===== config.mk =====
export PLATFORM = ihp-sg13g2
export DESIGN_NAME = fetch_stage
export DESIGN_NICKNAME = d
export VERILOG_FILES = /design/src/rtl/fetch_stage_pkg.sv /design/src/rtl/fetch_stage.sv
export SDC_FILE = /design/constraint.sdc
export NUM_CORES = 1
export LEC_CHECK = 0
export BUFFER_PORTS_ARGS = -buffer_cell sg13g2_buf_2
export CORE_ASPECT_RATIO = 1.75
export CORE_MARGIN = 25
export CORE_UTILIZATION = 61
export CTS_BUF_LIST = sg13g2_buf_4 sg13g2_buf_8 sg13g2_buf_16
export CTS_CLUSTER_SIZE = 4
export DETAILED_ROUTE_END_ITERATION = 12
export PLACE_DENSITY = 0.91
export SLEW_MARGIN = 0
export SYNTH_ARGS = -nofsm -noshare
export SYNTH_HDL_FRONTEND = slang
export SYNTH_SLANG_ARGS = --single-unit

===== constraint.sdc =====
create_clock -name clk -period 1.9 [get_ports clk]
set_input_delay 0.38 -clock clk [delete_from_list [all_inputs] [get_ports clk]]
set_output_delay 0.38 -clock clk [all_outputs]
set_load 0.01 [all_outputs]

===== src/rtl/fetch_stage_pkg.sv =====
// Shared constants and state encoding for the instruction-fetch stage.
package fetch_stage_pkg;

  typedef enum logic [1:0] {
    S_REQ  = 2'd0,
    S_WAIT = 2'd1,
    S_HOLD = 2'd2
  } fetch_state_e;

  localparam logic [31:0] NOP_INSTR_DEFAULT = 32'h0000_0013;
  localparam logic [31:0] RESET_PC_DEFAULT  = 32'h0000_0000;
  localparam int unsigned INSTR_BYTES       = 4;

endpackage


===== src/rtl/fetch_stage.sv =====
// Instruction-fetch stage: owns the PC, issues one outstanding imem request at a
// time, and drives the IF/ID pipeline register toward decode.
module fetch_stage
  import fetch_stage_pkg::*;
#(
  parameter int unsigned           WORD_SIZE = 32,
  parameter logic [WORD_SIZE-1:0]  RESET_PC  = RESET_PC_DEFAULT[WORD_SIZE-1:0],
  parameter logic [WORD_SIZE-1:0]  NOP_INSTR = NOP_INSTR_DEFAULT[WORD_SIZE-1:0]
) (
  input  logic                 clk,
  input  logic                 rst,
  input  logic                 stall,
  input  logic                 pc_src,
  input  logic [WORD_SIZE-1:0] branch_target,
  input  logic                 flush_ifid,
  output logic                 imem_req,
  output logic [WORD_SIZE-1:0] imem_addr,
  input  logic                 imem_ready,
  input  logic                 imem_rvalid,
  input  logic [WORD_SIZE-1:0] imem_rdata,
  output logic [WORD_SIZE-1:0] ifid_pc,
  output logic [WORD_SIZE-1:0] ifid_instr,
  output logic                 ifid_valid
);

  // Handshake: a request transfers on any rising edge where imem_req && imem_ready;
  // its single response is the first imem_rvalid at least one cycle later.

  fetch_state_e         state_q, state_d;
  logic [WORD_SIZE-1:0] pc_q, pc_d;
  logic [WORD_SIZE-1:0] req_pc_q, req_pc_d;
  logic                 kill_q, kill_d;
  logic                 hold_valid_q, hold_valid_d;
  logic [WORD_SIZE-1:0] hold_pc_q, hold_pc_d;
  logic [WORD_SIZE-1:0] hold_instr_q, hold_instr_d;
  logic [WORD_SIZE-1:0] ifid_pc_q, ifid_pc_d;
  logic [WORD_SIZE-1:0] ifid_instr_q, ifid_instr_d;
  logic                 ifid_valid_q, ifid_valid_d;

  logic                 accept;
  logic                 load;
  logic [WORD_SIZE-1:0] load_pc;
  logic [WORD_SIZE-1:0] load_instr;
  logic [WORD_SIZE-1:0] next_seq_pc;
  logic [WORD_SIZE-1:0] redirect_pc;
  logic                 unused_target_bits;

  assign imem_req           = (state_q == S_REQ);
  assign imem_addr          = pc_q;
  assign accept             = imem_req && imem_ready;
  assign next_seq_pc        = req_pc_q + WORD_SIZE'(INSTR_BYTES);
  assign redirect_pc        = {branch_target[WORD_SIZE-1:2], 2'b00};
  assign unused_target_bits = ^branch_target[1:0];

  assign ifid_pc    = ifid_pc_q;
  assign ifid_instr = ifid_instr_q;
  assign ifid_valid = ifid_valid_q;

  always_comb begin
    state_d      = state_q;
    pc_d         = pc_q;
    req_pc_d     = req_pc_q;
    kill_d       = kill_q;
    hold_valid_d = hold_valid_q;
    hold_pc_d    = hold_pc_q;
    hold_instr_d = hold_instr_q;
    ifid_pc_d    = ifid_pc_q;
    ifid_instr_d = ifid_instr_q;
    ifid_valid_d = ifid_valid_q;
    load         = 1'b0;
    load_pc      = req_pc_q;
    load_instr   = imem_rdata;

    case (state_q)
      S_REQ: begin
        if (accept) begin
          state_d  = S_WAIT;
          req_pc_d = pc_q;
        end
      end
      S_WAIT: begin
        if (imem_rvalid) begin
          if (kill_q) begin
            kill_d  = 1'b0;
            state_d = S_REQ;
          end else if (!stall) begin
            load    = 1'b1;
            pc_d    = next_seq_pc;
            state_d = S_REQ;
          end else begin
            hold_valid_d = 1'b1;
            hold_pc_d    = req_pc_q;
            hold_instr_d = imem_rdata;
            pc_d         = next_seq_pc;
            state_d      = S_HOLD;
          end
        end
      end
      S_HOLD: begin
        if (!stall) begin
          load         = 1'b1;
          load_pc      = hold_pc_q;
          load_instr   = hold_instr_q;
          hold_valid_d = 1'b0;
          state_d      = S_REQ;
        end
      end
      default: state_d = S_REQ;
    endcase

    // Redirect overrides whatever the normal path decided this cycle.
    if (pc_src) begin
      pc_d         = redirect_pc;
      hold_valid_d = 1'b0;
      load         = 1'b0;
      case (state_q)
        S_REQ: begin
          if (accept) begin
            state_d = S_WAIT;
            kill_d  = 1'b1;
          end else begin
            state_d = S_REQ;
          end
        end
        S_WAIT: begin
          if (imem_rvalid) begin
            state_d = S_REQ;
            kill_d  = 1'b0;
          end else begin
            state_d = S_WAIT;
            kill_d  = 1'b1;
          end
        end
        default: state_d = S_REQ;
      endcase
    end

    if (pc_src || flush_ifid) begin
      ifid_valid_d = 1'b0;
      ifid_instr_d = NOP_INSTR;
    end else if (load) begin
      ifid_pc_d    = load_pc;
      ifid_instr_d = load_instr;
      ifid_valid_d = 1'b1;
    end else if (!stall) begin
      ifid_valid_d = 1'b0;
      ifid_instr_d = NOP_INSTR;
    end
  end

  always_ff @(posedge clk) begin
    if (rst) begin
      state_q      <= S_REQ;
      pc_q         <= RESET_PC;
      req_pc_q     <= '0;
      kill_q       <= 1'b0;
      hold_valid_q <= 1'b0;
      hold_pc_q    <= '0;
      hold_instr_q <= '0;
      ifid_pc_q    <= '0;
      ifid_instr_q <= NOP_INSTR;
      ifid_valid_q <= 1'b0;
    end else begin
      state_q      <= state_d;
      pc_q         <= pc_d;
      req_pc_q     <= req_pc_d;
      kill_q       <= kill_d;
      hold_valid_q <= hold_valid_d;
      hold_pc_q    <= hold_pc_d;
      hold_instr_q <= hold_instr_d;
      ifid_pc_q    <= ifid_pc_d;
      ifid_instr_q <= ifid_instr_d;
      ifid_valid_q <= ifid_valid_d;
    end
  end

`ifndef SYNTHESIS
  // A response still in flight across reset may land in the first cycle after it.
  a_rvalid_only_when_waiting : assert property (
    @(posedge clk) disable iff (rst)
    (imem_rvalid && !$past(rst)) |-> (state_q == S_WAIT)
  ) else $error("imem_rvalid outside S_WAIT (state=%0d)", state_q);
`endif

endmodule

==> flow_metrics.py, run 1 <==
metrics = {
    "timing": {
        "drv_fanout": 1,
        "setup_viol": 0,
        "max_slew_margin_pct": 81.00,
        "fin_crit_sh_pct": 88.35,
        "fin_tns_setup_ps": 0,
        "worstMarginPinSlew_ps": 476.4,
        "fin_worst_hold_slack_ps": 189.7,
        "min_period_ps": 1679,
        "hold_viol": 0,
        "rsz0062_at_grt": "no",
        "skew_ps": 7.937,
        "fmaxAchievable_mhz": 595.7,
        "setup_ws_ps": 221.3,
        "finalMaxSlewViolations": 0,
    },
    "die": {
        "ios": 169,
        "dieWidth_um": 179.4,
        "n_tap_cell": 0,
        "die_y_um": 276.4,
        "start_util_pct": 62.26,
        "design.core.area_um2": 28690,
        "fp-row-count": 59,
        "fp.dieArea_um2": 49570,
    },
    "global_routing": {
        "grt_max_degree": 17,
        "grt_usage_pct": 10.92,
        "grt_pass1_wl_um": 61630,
        "gr-total-overflow": 0,
        "antenna_found_initial": 0,
        "grt_pass1_vias": 8753,
    },
    "power_and_ir_drop": {
        "p_per_area_nw_per_um2": 447.3,
        "ir_worst_vdd_mv": 7.894,
        "fin_total_pwr_mw": 9.962,
        "p_leak_nw": 551.0,
    },
    "cells_and_area": {
        "seqCellArea_um2": 9602,
        "nets": 1600,
        "fin_area_um2": 22270,
        "antenna_cells": 0,
        "multi_input_area_um2": 7143,
        "drive_gt1_share_pct": 14.89,
        "area_delta_synth_final_pct": 24.68,
        "num-fill-cells": 1149,
    },
    "drt": {
        "wl_metal3_um": 15650,
        "dr.pass1.iters": 5,
        "wl_metal4_um": 2629,
        "wl_per_cell_um": 26.14,
        "dr.first_iter.drc_count": 682,
        "ant_nets": 0,
        "metal2Wirelength_um": 21740,
        "highest_layer": "Metal4",
        "vias": 8904,
        "drc_errors": 0,
        "routed_wl_um": 40020,
        "viasPerCell": 5.816,
    },
    "cts": {
        "postCtsSetupBuffers": 0,
        "cts.sinks": 196,
        "htree_num_levels": 5,
        "ctsResizeCount": 0,
        "cts_made_buffers": 49,
        "cts_buffer_depth": 3,
        "cts.clk_slew.worst_paths_ps": 30,
        "ctsHoldBuffers": 0,
        "cts_tree": "done",
        "clock_latency_ps": 370,
        "root_buffer": "buf_8",
    },
    "placement": {
        "hpwl_um": 30400,
        "dp_slack_ps": 172.8,
        "numPortBuffers": 166,
        "place.gp.congestion": 0.5237,
        "placed_area_um2": 20750,
    },
    "logic_synthesis": {
        "postSynthAreaPerCell_um2": 16.17,
        "synthesis.area_um2": 17860,
        "synth_cell_types": 29,
        "ys_warn_count": 1,
        "ys_ff_latch": 196,
        "yosysSeqAreaShare_pct": 53.76,
        "netlist_instances": 1105,
    },
    "critical_path": {
        "r2r_start": "state_q[0]$_SDFFE_PP0P_",
        "r2r_slack_ps": 220,
        "crit_path_max_fanout": 8,
        "start_kind": "flop",
        "endpoint_kind": "flop",
        "critPathKind": "flop to flop",
        "arrival_ps": 1920,
        "crit_start": "state_q[0]$_SDFFE_PP0P_",
        "crit_required_ps": 2140,
    },
    "flow_run": {
        "maxCapViolations": 0,
    },
    "run_status": {
        "status": "finished with violations",
        "violations": "fanout limit",
    },
    "min_path": {
        "min-delay-start": "branch_target[8]",
        "hold_class": "input pin to flop",
    },
}
## layout by cell type, fill, tap and decap left out, types with 47 or more instances in the layout
master / instances
a21oi_1: 111
a22oi_1: 50
buf_1: 115
buf_2: 174
dfrbpq_1: 196
nand2_1: 258
nor2_1: 73
nor2b_1: 47
o21ai_1: 60
tiehi: 196
## state kept, by name (all words and copies together), names as in the netlist
signal / count
ifid_instr: 32
req_pc_q: 32
kill_q: 1
ifid_valid: 1
state_q: 2
ifid_pc: 32
hold_pc_q: 32
hold_instr_q: 32
imem_addr: 32
## cells by family (layout without fill, tap and decap cells)
kind of cell,after synthesis,after routing,share of synthesized area (%)
AOI/OAI and AO/OA,226,226,12.09
xor gates and xnor gates,25,25,2.032
buffers and inverters,128,359,6.217
DFF,196,196,53.76
muxes,37,37,3.759
other,1,196,0.04063
and+or+nand+nor,492,492,22.10
## layer usage
layer   vias up  GRT usage, %
Metal1     4488             -
Metal3      355         14.82
Metal2     4061         29.79
Metal5        -             0
Metal4        0        0.6431
## cells in the mapped netlist
master,count,area (um2)
nor2b_1,47,426.4
mux2_1,37,671.3
o21ai_1,60,544.3
nand3_1,18,163.3
inv_1,13,70.76
xnor2_1,14,203.2
buf_1,78,566.1
a21oi_1,111,1007
nor4_1,4,43.55
buf_16,1,45.36
nor2_1,73,529.8
nand2_1,258,1872
and4_1,4,58.06
xor2_1,11,159.7
a221oi_1,1,14.52
and3_1,4,50.80
nand2b_1,12,108.9
a21o_1,4,50.80
nor4_2,1,21.77
or2_1,18,163.3
buf_8,7,165.1
nand4_1,8,87.09
tiehi,1,7.258
nor3_1,37,335.7
dfrbpq_1,196,9602
buf_2,29,263.1
nand3b_1,4,50.80
a22oi_1,50,542.4
and2_1,4,36.29
## worst max-delay path: stages (launching register included)
cell and delay (ps):
dfrbpq_1 220, nand2b_1 210, nor2_1 430, buf_1 240, buf_2 160, a22oi_1 80
o21ai_1 90, nor2b_1 120
## area by class of cell
| cell class | count | share of cell area (%) |
|---|---|---|
| Clock buffer | 49 | 6.754 |
| Timing Repair Buffer | 293 | 11.26 |
| Sequential cell | 196 | 43.11 |
| Tie cell | 196 | 6.387 |
| Inverter | 13 | 0.3177 |
| Clock inverter | 4 | 0.09776 |
| Multi-Input combinational cell | 780 | 32.07 |
## final timing paths
kind | end | cells past startpoint
worst max-delay path | ifid_instr[29]$_SDFFE_PP0P_ | 7
worst min-delay path | imem_addr[8]$_SDFFE_PP0P_ | 3
worst max register to register | ifid_instr[29]$_SDFFE_PP0P_ | 7
worst min register to register | hold_instr_q[31]$_SDFFE_PP0P_ | 2
## power breakdown
part	internal (mW)	switching, mW	total [mW]
Clock	2.50	1.27	3.77
Sequential	5.68	0.0491	5.73
Combinational	0.175	0.284	0.459
Total	8.36	1.60	9.96
## stage by stage
stage	std cells	utilization, %
after floorplan	1300	-
after global placement	1478	72.31
after detailed placement	1478	72.31
after CTS	1531	77.63
after global routing	1531	77.63
final	1531	77.63
(Power assumes the default switching activity.)
==> run 2: changes to the inputs <==
--- a/config.mk
+++ b/config.mk
@@ -6,9 +6,11 @@
 export NUM_CORES = 1
 export LEC_CHECK = 0
 export BUFFER_PORTS_ARGS = -buffer_cell sg13g2_buf_2
+export CELL_PAD_IN_SITES_DETAIL_PLACEMENT = 2
+export CELL_PAD_IN_SITES_GLOBAL_PLACEMENT = 2
 export CORE_ASPECT_RATIO = 1.75
 export CORE_MARGIN = 25
-export CORE_UTILIZATION = 61
+export CORE_UTILIZATION = 40
 export CTS_BUF_LIST = sg13g2_buf_4 sg13g2_buf_8 sg13g2_buf_16
 export CTS_CLUSTER_SIZE = 4
 export DETAILED_ROUTE_END_ITERATION = 12
==> constraint.sdc (replaced) <==
create_clock -name clk -period 1.9 [get_ports clk]
set_input_delay 0.19 -clock clk [delete_from_list [all_inputs] [get_ports clk]]
set_output_delay 0.19 -clock clk [all_outputs]
set_load 0.01 [all_outputs]
==> run 2 against run 1 <==
  * The flow still finishes with violations (fanout limit)
  * Wire length grew 40%
  * Combinational power rose by 24%
  * Worst hold slack worse by 160 ps
  * Critical endpoint is now imem_addr[22]$_SDFFE_PP0P_
  * Largest power group unchanged
==> flow_metrics.py, run 2 (same netlist as run 1, synthesis figures left out) <==
metrics = {
    "run_status": {
        "status": "finished with violations",
        "violations": "fanout limit",
    },
    "timing": {
        "fin_crit_sh_pct": 89.10,
        "fmaxAchievable_mhz": 590.7,
        "rsz0062_at_grt": "no",
        "setup_viol": 0,
        "skew_ps": 15.88,
        "fin_tns_setup_ps": 0,
        "drv_fanout": 1,
        "max_slew_margin_pct": 82.77,
        "hold_viol": 0,
        "min_period_ps": 1693,
        "worstMarginPinSlew_ps": 432.0,
        "finalMaxSlewViolations": 0,
        "setup_ws_ps": 207.1,
    },
    "global_routing": {
        "grt_max_degree": 17,
        "antenna_found_initial": 0,
        "grt_pass1_wl_um": 83740,
        "grt_usage_pct": 10.78,
        "gr-total-overflow": 0,
        "grt_pass1_vias": 10280,
    },
    "power_and_ir_drop": {
        "fin_total_pwr_mw": 10.16,
        "p_leak_nw": 1401,
        "p_per_area_nw_per_um2": 441.1,
        "ir_worst_vdd_mv": 8.567,
    },
    "drt": {
        "drc_errors": 0,
        "dr.first_iter.drc_count": 593,
        "metal2Wirelength_um": 33350,
        "dr.pass1.iters": 5,
        "vias": 9582,
        "wl_metal3_um": 20530,
        "wl_per_cell_um": 35.39,
        "viasPerCell": 6.042,
        "routed_wl_um": 56120,
        "ant_nets": 0,
        "highest_layer": "Metal4",
        "wl_metal4_um": 2241,
    },
    "cts": {
        "clock_latency_ps": 390,
        "cts.sinks": 196,
        "root_buffer": "buf_8",
        "cts_made_buffers": 49,
        "ctsResizeCount": 0,
        "cts_buffer_depth": 3,
        "cts_tree": "done",
        "postCtsSetupBuffers": 0,
        "htree_num_levels": 5,
        "cts.clk_slew.worst_paths_ps": 30,
    },
    "critical_path": {
        "cp_slowest_stage_delay_ps": 430,
        "endpoint": "imem_addr[22]$_SDFFE_PP0P_",
        "path_buf_inv": 1,
        "crit_path_max_fanout": 7,
        "worstSetupPathDepth": 6,
        "crit_required_ps": 2140,
        "critPathKind": "flop to flop",
        "crit_chain": "buf_1 -> nand3_1 -> nor4_2 -> nand3_1 -> xor2_1 -> o21ai_1",
        "r2r_slack_ps": 210,
        "arrival_ps": 1930,
        "r2r_start": "req_pc_q[14]$_SDFFE_PP0P_",
        "crit_start": "req_pc_q[14]$_SDFFE_PP0P_",
        "reg2reg_depth": 6,
        "critPathTopFamily": "simple AND/OR/NAND/NOR gates",
        "endpoint_kind": "flop",
        "rr_endpoint": "imem_addr[22]$_SDFFE_PP0P_",
        "start_kind": "flop",
        "slowest_stage": "nor4_2",
        "crit_top_cell": "nand3_1",
    },
    "die": {
        "n_tap_cell": 0,
        "fp-row-count": 73,
        "die_y_um": 329.6,
        "dieWidth_um": 209.7,
        "start_util_pct": 40.74,
        "ios": 169,
        "fp.dieArea_um2": 69120,
        "design.core.area_um2": 43840,
    },
    "cells_and_area": {
        "final_common_cell": "nand2_1",
        "drive_gt1_share_pct": 14.56,
        "nets": 1655,
        "final_cell_mix": "nand2_1, dfrbpq_1, tiehi",
        "area_delta_synth_final_pct": 28.97,
        "antenna_cells": 0,
    },
    "flow_run": {
        "maxCapViolations": 0,
    },
    "placement": {
        "dp_slack_ps": 287.6,
        "numPortBuffers": 166,
        "place.gp.congestion": 0.5216,
        "hpwl_um": 38490,
    },
    "min_path": {
        "hold_class": "input pin to flop",
    },
}
run 2: changes by cell type in the layout (fill, tap and decap cells not counted), sizes merged:
| cell | change |
|---|---|
| buf | +15 |
| dlygate4sd3 | +40 |
run 2: what timing repair did:
action                     4_1_cts  5_1_grt
setup endpoints to repair        0        0
hold endpoints to repair        39        1
hold buffers                    39        1
run 2: worst min-delay path by stage:
| stage | endpoint | start | cells after the start | slack (ps) |
|---|---|---|---|---|
| floorplan | state_q[0]$_SDFFE_PP0P_ | state_q[1]$_SDFFE_PP0P_ | 1 | 270 |
| global placement | hold_pc_q[20]$_SDFFE_PP0P_ | hold_pc_q[20]$_SDFFE_PP0P_ | 2 | 290 |
| detailed placement | hold_pc_q[27]$_SDFFE_PP0P_ | hold_pc_q[27]$_SDFFE_PP0P_ | 2 | 290 |
| CTS | hold_instr_q[4]$_SDFFE_PP0P_ | imem_rdata[4] | 3 | 2 |
| global route | hold_instr_q[4]$_SDFFE_PP0P_ | imem_rdata[4] | 3 | 8 |
| finish | hold_instr_q[24]$_SDFFE_PP0P_ | imem_rdata[24] | 3 | 30 |
run 2: worst register-to-register path, stage by stage (launching register included):
cell and delay [ps]:
dfrbpq_1 310, buf_1 140, nand3_1 180, nor4_2 430, nand3_1 210, xor2_1 150, o21ai_1 130
run 2: layout make-up:
| type | instances | area, um2 |
|---|---|---|
| fillers | 2745 | 20800 |
| flip-flops and latches | 196 | 9602 |
| multi-input cells | 780 | 7143 |
| repair buffers | 348 | 3273 |
| clock buffers | 49 | 1504 |
| tie cells | 196 | 1422 |
| inverters | 13 | 70.76 |
| clock inverters | 4 | 21.77 |
run 2: layer usage:
| layer | vias to the layer above | global-route usage [%] |
|---|---|---|
| Metal1 | 4599 | - |
| Metal2 | 4748 | 30.76 |
| Metal3 | 235 | 13.76 |
| Metal4 | 0 | 0.6583 |
| Metal5 | - | 0 |
run 2: power breakdown:
group          internal, mW  switching, mW  total, mW
clock                  2.51           1.35       3.86
combinational         0.223          0.348      0.571
sequential             5.68         0.0544       5.73
run 2: per-stage QoR:
stage | instances | area, um2 | hold WS, ps | util, %
finish | 1586 | 23040 | 27.94 | 52.55
global route | 1586 | 23040 | 7.623 | 52.55
global placement | 1493 | 20860 | 285.3 | 47.58
CTS | 1585 | 23020 | 1.608 | 52.51
floorplan | 1300 | 19280 | 272.5 | -
detailed placement | 1493 | 20860 | 291.7 | 47.58
==> run 3: changes to the inputs <==
--- a/config.mk
+++ b/config.mk
@@ -10,7 +10,7 @@
 export CELL_PAD_IN_SITES_GLOBAL_PLACEMENT = 2
 export CORE_ASPECT_RATIO = 1.75
 export CORE_MARGIN = 25
-export CORE_UTILIZATION = 40
+export CORE_UTILIZATION = 38
 export CTS_BUF_LIST = sg13g2_buf_4 sg13g2_buf_8 sg13g2_buf_16
 export CTS_CLUSTER_SIZE = 4
 export DETAILED_ROUTE_END_ITERATION = 12
==> run 3 against run 2 <==
  * The flow still finishes with violations (fanout limit)
  * Clock skew increased by 1.5 ps
  * Wire length decreased by 4.0%
  * Worst hold slack improved by 45 ps
  * Cell count decreased by 2.8%
  * Combinational power decreased by 11%
  * Global-route usage decreased by 1.1 points
  * Sequential power about the same
  * Clock power increased by 38%
==> flow_metrics.py, run 3 (same netlist as run 1, synthesis figures left out) <==
metrics = {
    "critical_path": {
        "reg2reg_depth": 6,
        "critPathKind": "flop to flop",
        "path_buf_inv": 1,
        "crit_required_ps": 2040,
        "r2r_slack_ps": 160,
        "r2r_start": "state_q[0]$_SDFFE_PP0P_",
        "start_kind": "flop",
        "arrival_ps": 1880,
        "slowest_stage": "and3_1",
        "critPathTopFamily": "simple AND/OR/NAND/NOR gates",
        "cp_slowest_stage_delay_ps": 410,
        "crit_chain": "nand3b_1 -> o21ai_1 -> and3_1 -> buf_1 -> nor2_1 -> nor3_1",
        "endpoint_kind": "flop",
        "rr_endpoint": "ifid_pc[15]$_SDFFE_PP0P_",
        "worstSetupPathDepth": 6,
        "crit_path_max_fanout": 8,
    },
    "power_and_ir_drop": {
        "pwr-share-clk_pct": 46.0,
        "p_leak_nw": 1549,
        "p_per_area_nw_per_um2": 502.6,
        "p_sw_mw": 1.968,
        "fin_total_pwr_mw": 11.58,
        "ir_worst_vdd_mv": 17.22,
        "share_seq_of_total_power_pct": 49.6,
        "internal_power_mw": 9.613,
        "swShare_pct": 16.99,
        "combPwrFrac_pct": 4.4,
    },
    "cts": {
        "cts.sinks": 196,
        "root_buffer": "buf_16",
        "cts_made_buffers": 49,
        "clock_latency_ps": 310,
        "postCtsSetupBuffers": 0,
        "htree_num_levels": 5,
        "cts.clk_slew.worst_paths_ps": 20,
        "cts_buffer_depth": 3,
        "cts_tree": "done",
        "ctsResizeCount": 0,
        "ctsHoldBuffers": 0,
    },
    "die": {
        "die_y_um": 336.8,
        "ios": 169,
        "design.core.area_um2": 46270,
        "start_util_pct": 38.61,
        "fp-row-count": 75,
        "dieWidth_um": 213.9,
        "fp.dieArea_um2": 72040,
        "n_tap_cell": 0,
    },
    "timing": {
        "worstMarginPinSlew_ps": 414.2,
        "rsz0062_at_grt": "no",
        "fmaxAchievable_mhz": 574.4,
        "fin_crit_sh_pct": 91.63,
        "max_slew_margin_pct": 83.48,
        "setup_viol": 0,
        "min_period_ps": 1741,
        "finalMaxSlewViolations": 0,
        "fin_tns_setup_ps": 0,
        "skew_ps": 17.36,
        "drv_fanout": 1,
        "hold_viol": 0,
        "fin_worst_hold_slack_ps": 73.27,
    },
    "global_routing": {
        "grt_usage_pct": 9.724,
        "gr-total-overflow": 0,
        "grt_pass1_vias": 9722,
        "grt_max_degree": 17,
        "antenna_found_initial": 0,
        "grt_pass1_wl_um": 77910,
    },
    "cells_and_area": {
        "drive_gt1_share_pct": 14.93,
        "num-fill-cells": 2956,
        "seqCellArea_um2": 9602,
        "nets": 1610,
        "final_common_cell": "nand2_1",
        "area_delta_synth_final_pct": 29.02,
        "antenna_cells": 0,
        "final_cell_mix": "nand2_1, dfrbpq_1, tiehi",
        "final_core_util_pct": 49.81,
        "multi_input_area_um2": 7143,
    },
    "drt": {
        "vias": 9195,
        "wl_metal4_um": 2360,
        "ant_nets": 0,
        "wl_metal3_um": 19710,
        "dr.first_iter.drc_count": 593,
        "dr.pass1.iters": 5,
        "routed_wl_um": 53860,
        "wl_per_cell_um": 34.95,
        "drc_errors": 0,
        "metal2Wirelength_um": 31760,
        "viasPerCell": 5.967,
    },
    "min_path": {
        "min_delay_worst_endpoint": "hold_instr_q[9]$_SDFFE_PP0P_",
        "min-delay-start": "imem_rdata[9]",
        "hold_class": "input pin to flop",
        "hold_depth": 3,
    },
    "run_status": {
        "status": "finished with violations",
        "violations": "fanout limit",
    },
    "placement": {
        "hpwl_um": 38190,
        "place.gp.congestion": 0.5285,
        "numPortBuffers": 166,
    },
    "flow_run": {
        "maxCapViolations": 0,
    },
}
run 3: routing by layer:
layer	part of all wire [%]	global-route usage, %
Metal3	37	12.58
Metal5	0.050	0
Metal4	4.4	0.4796
Metal2	59	27.47
run 3: tightest hold or removal path: stages:
cell and delay, ps:
buf_2 60, nand2_1 30, a21oi_1 50
run 3: worst max-delay path by stage:
stage	slack [ps]	endpoint	start
2_1_floorplan	640	imem_addr[15]$_SDFFE_PP0P_	req_pc_q[7]$_SDFFE_PP0P_
3_3_place_gp	310	ifid_pc[4]$_SDFFE_PP0P_	imem_rvalid
3_5_place_dp	240	ifid_pc[3]$_SDFFE_PP0P_	imem_rvalid
4_1_cts	160	ifid_pc[15]$_SDFFE_PP0P_	state_q[0]$_SDFFE_PP0P_
5_1_grt	40	ifid_pc[15]$_SDFFE_PP0P_	state_q[0]$_SDFFE_PP0P_
6_report	160	ifid_pc[15]$_SDFFE_PP0P_	state_q[0]$_SDFFE_PP0P_
run 3: layout make-up:
| cell class | count | area share (%) |
|---|---|---|
| flip-flops and latches | 196 | 41.66 |
| tie cells | 196 | 6.172 |
| clock buffers | 49 | 9.644 |
| multi-input cells | 780 | 31.00 |
| repair buffers | 303 | 11.12 |
| clock inverters | 4 | 0.09447 |
| inverters | 13 | 0.3070 |
run 3: per-stage QoR:
stage	cells	setup WS [ps]	cell area, um2
final	1541	159.0	23050
after CTS	1539	164.5	23010
after global routing	1541	35.34	23050
after floorplan	1300	638.2	19280
after global placement	1486	308.8	20770
after detailed placement	1486	237.9	20770
run 3: power by group through the flow:
stage                     Combinational (mW)  Clock (mW)  Sequential, mW
after floorplan                        0.282           0            5.76
after global placement                 0.453           0            5.78
after detailed placement               0.469           0            5.79
after CTS                              0.485        5.34            5.75
after global routing                   0.558        5.53            5.76
final                                  0.506        5.33            5.75
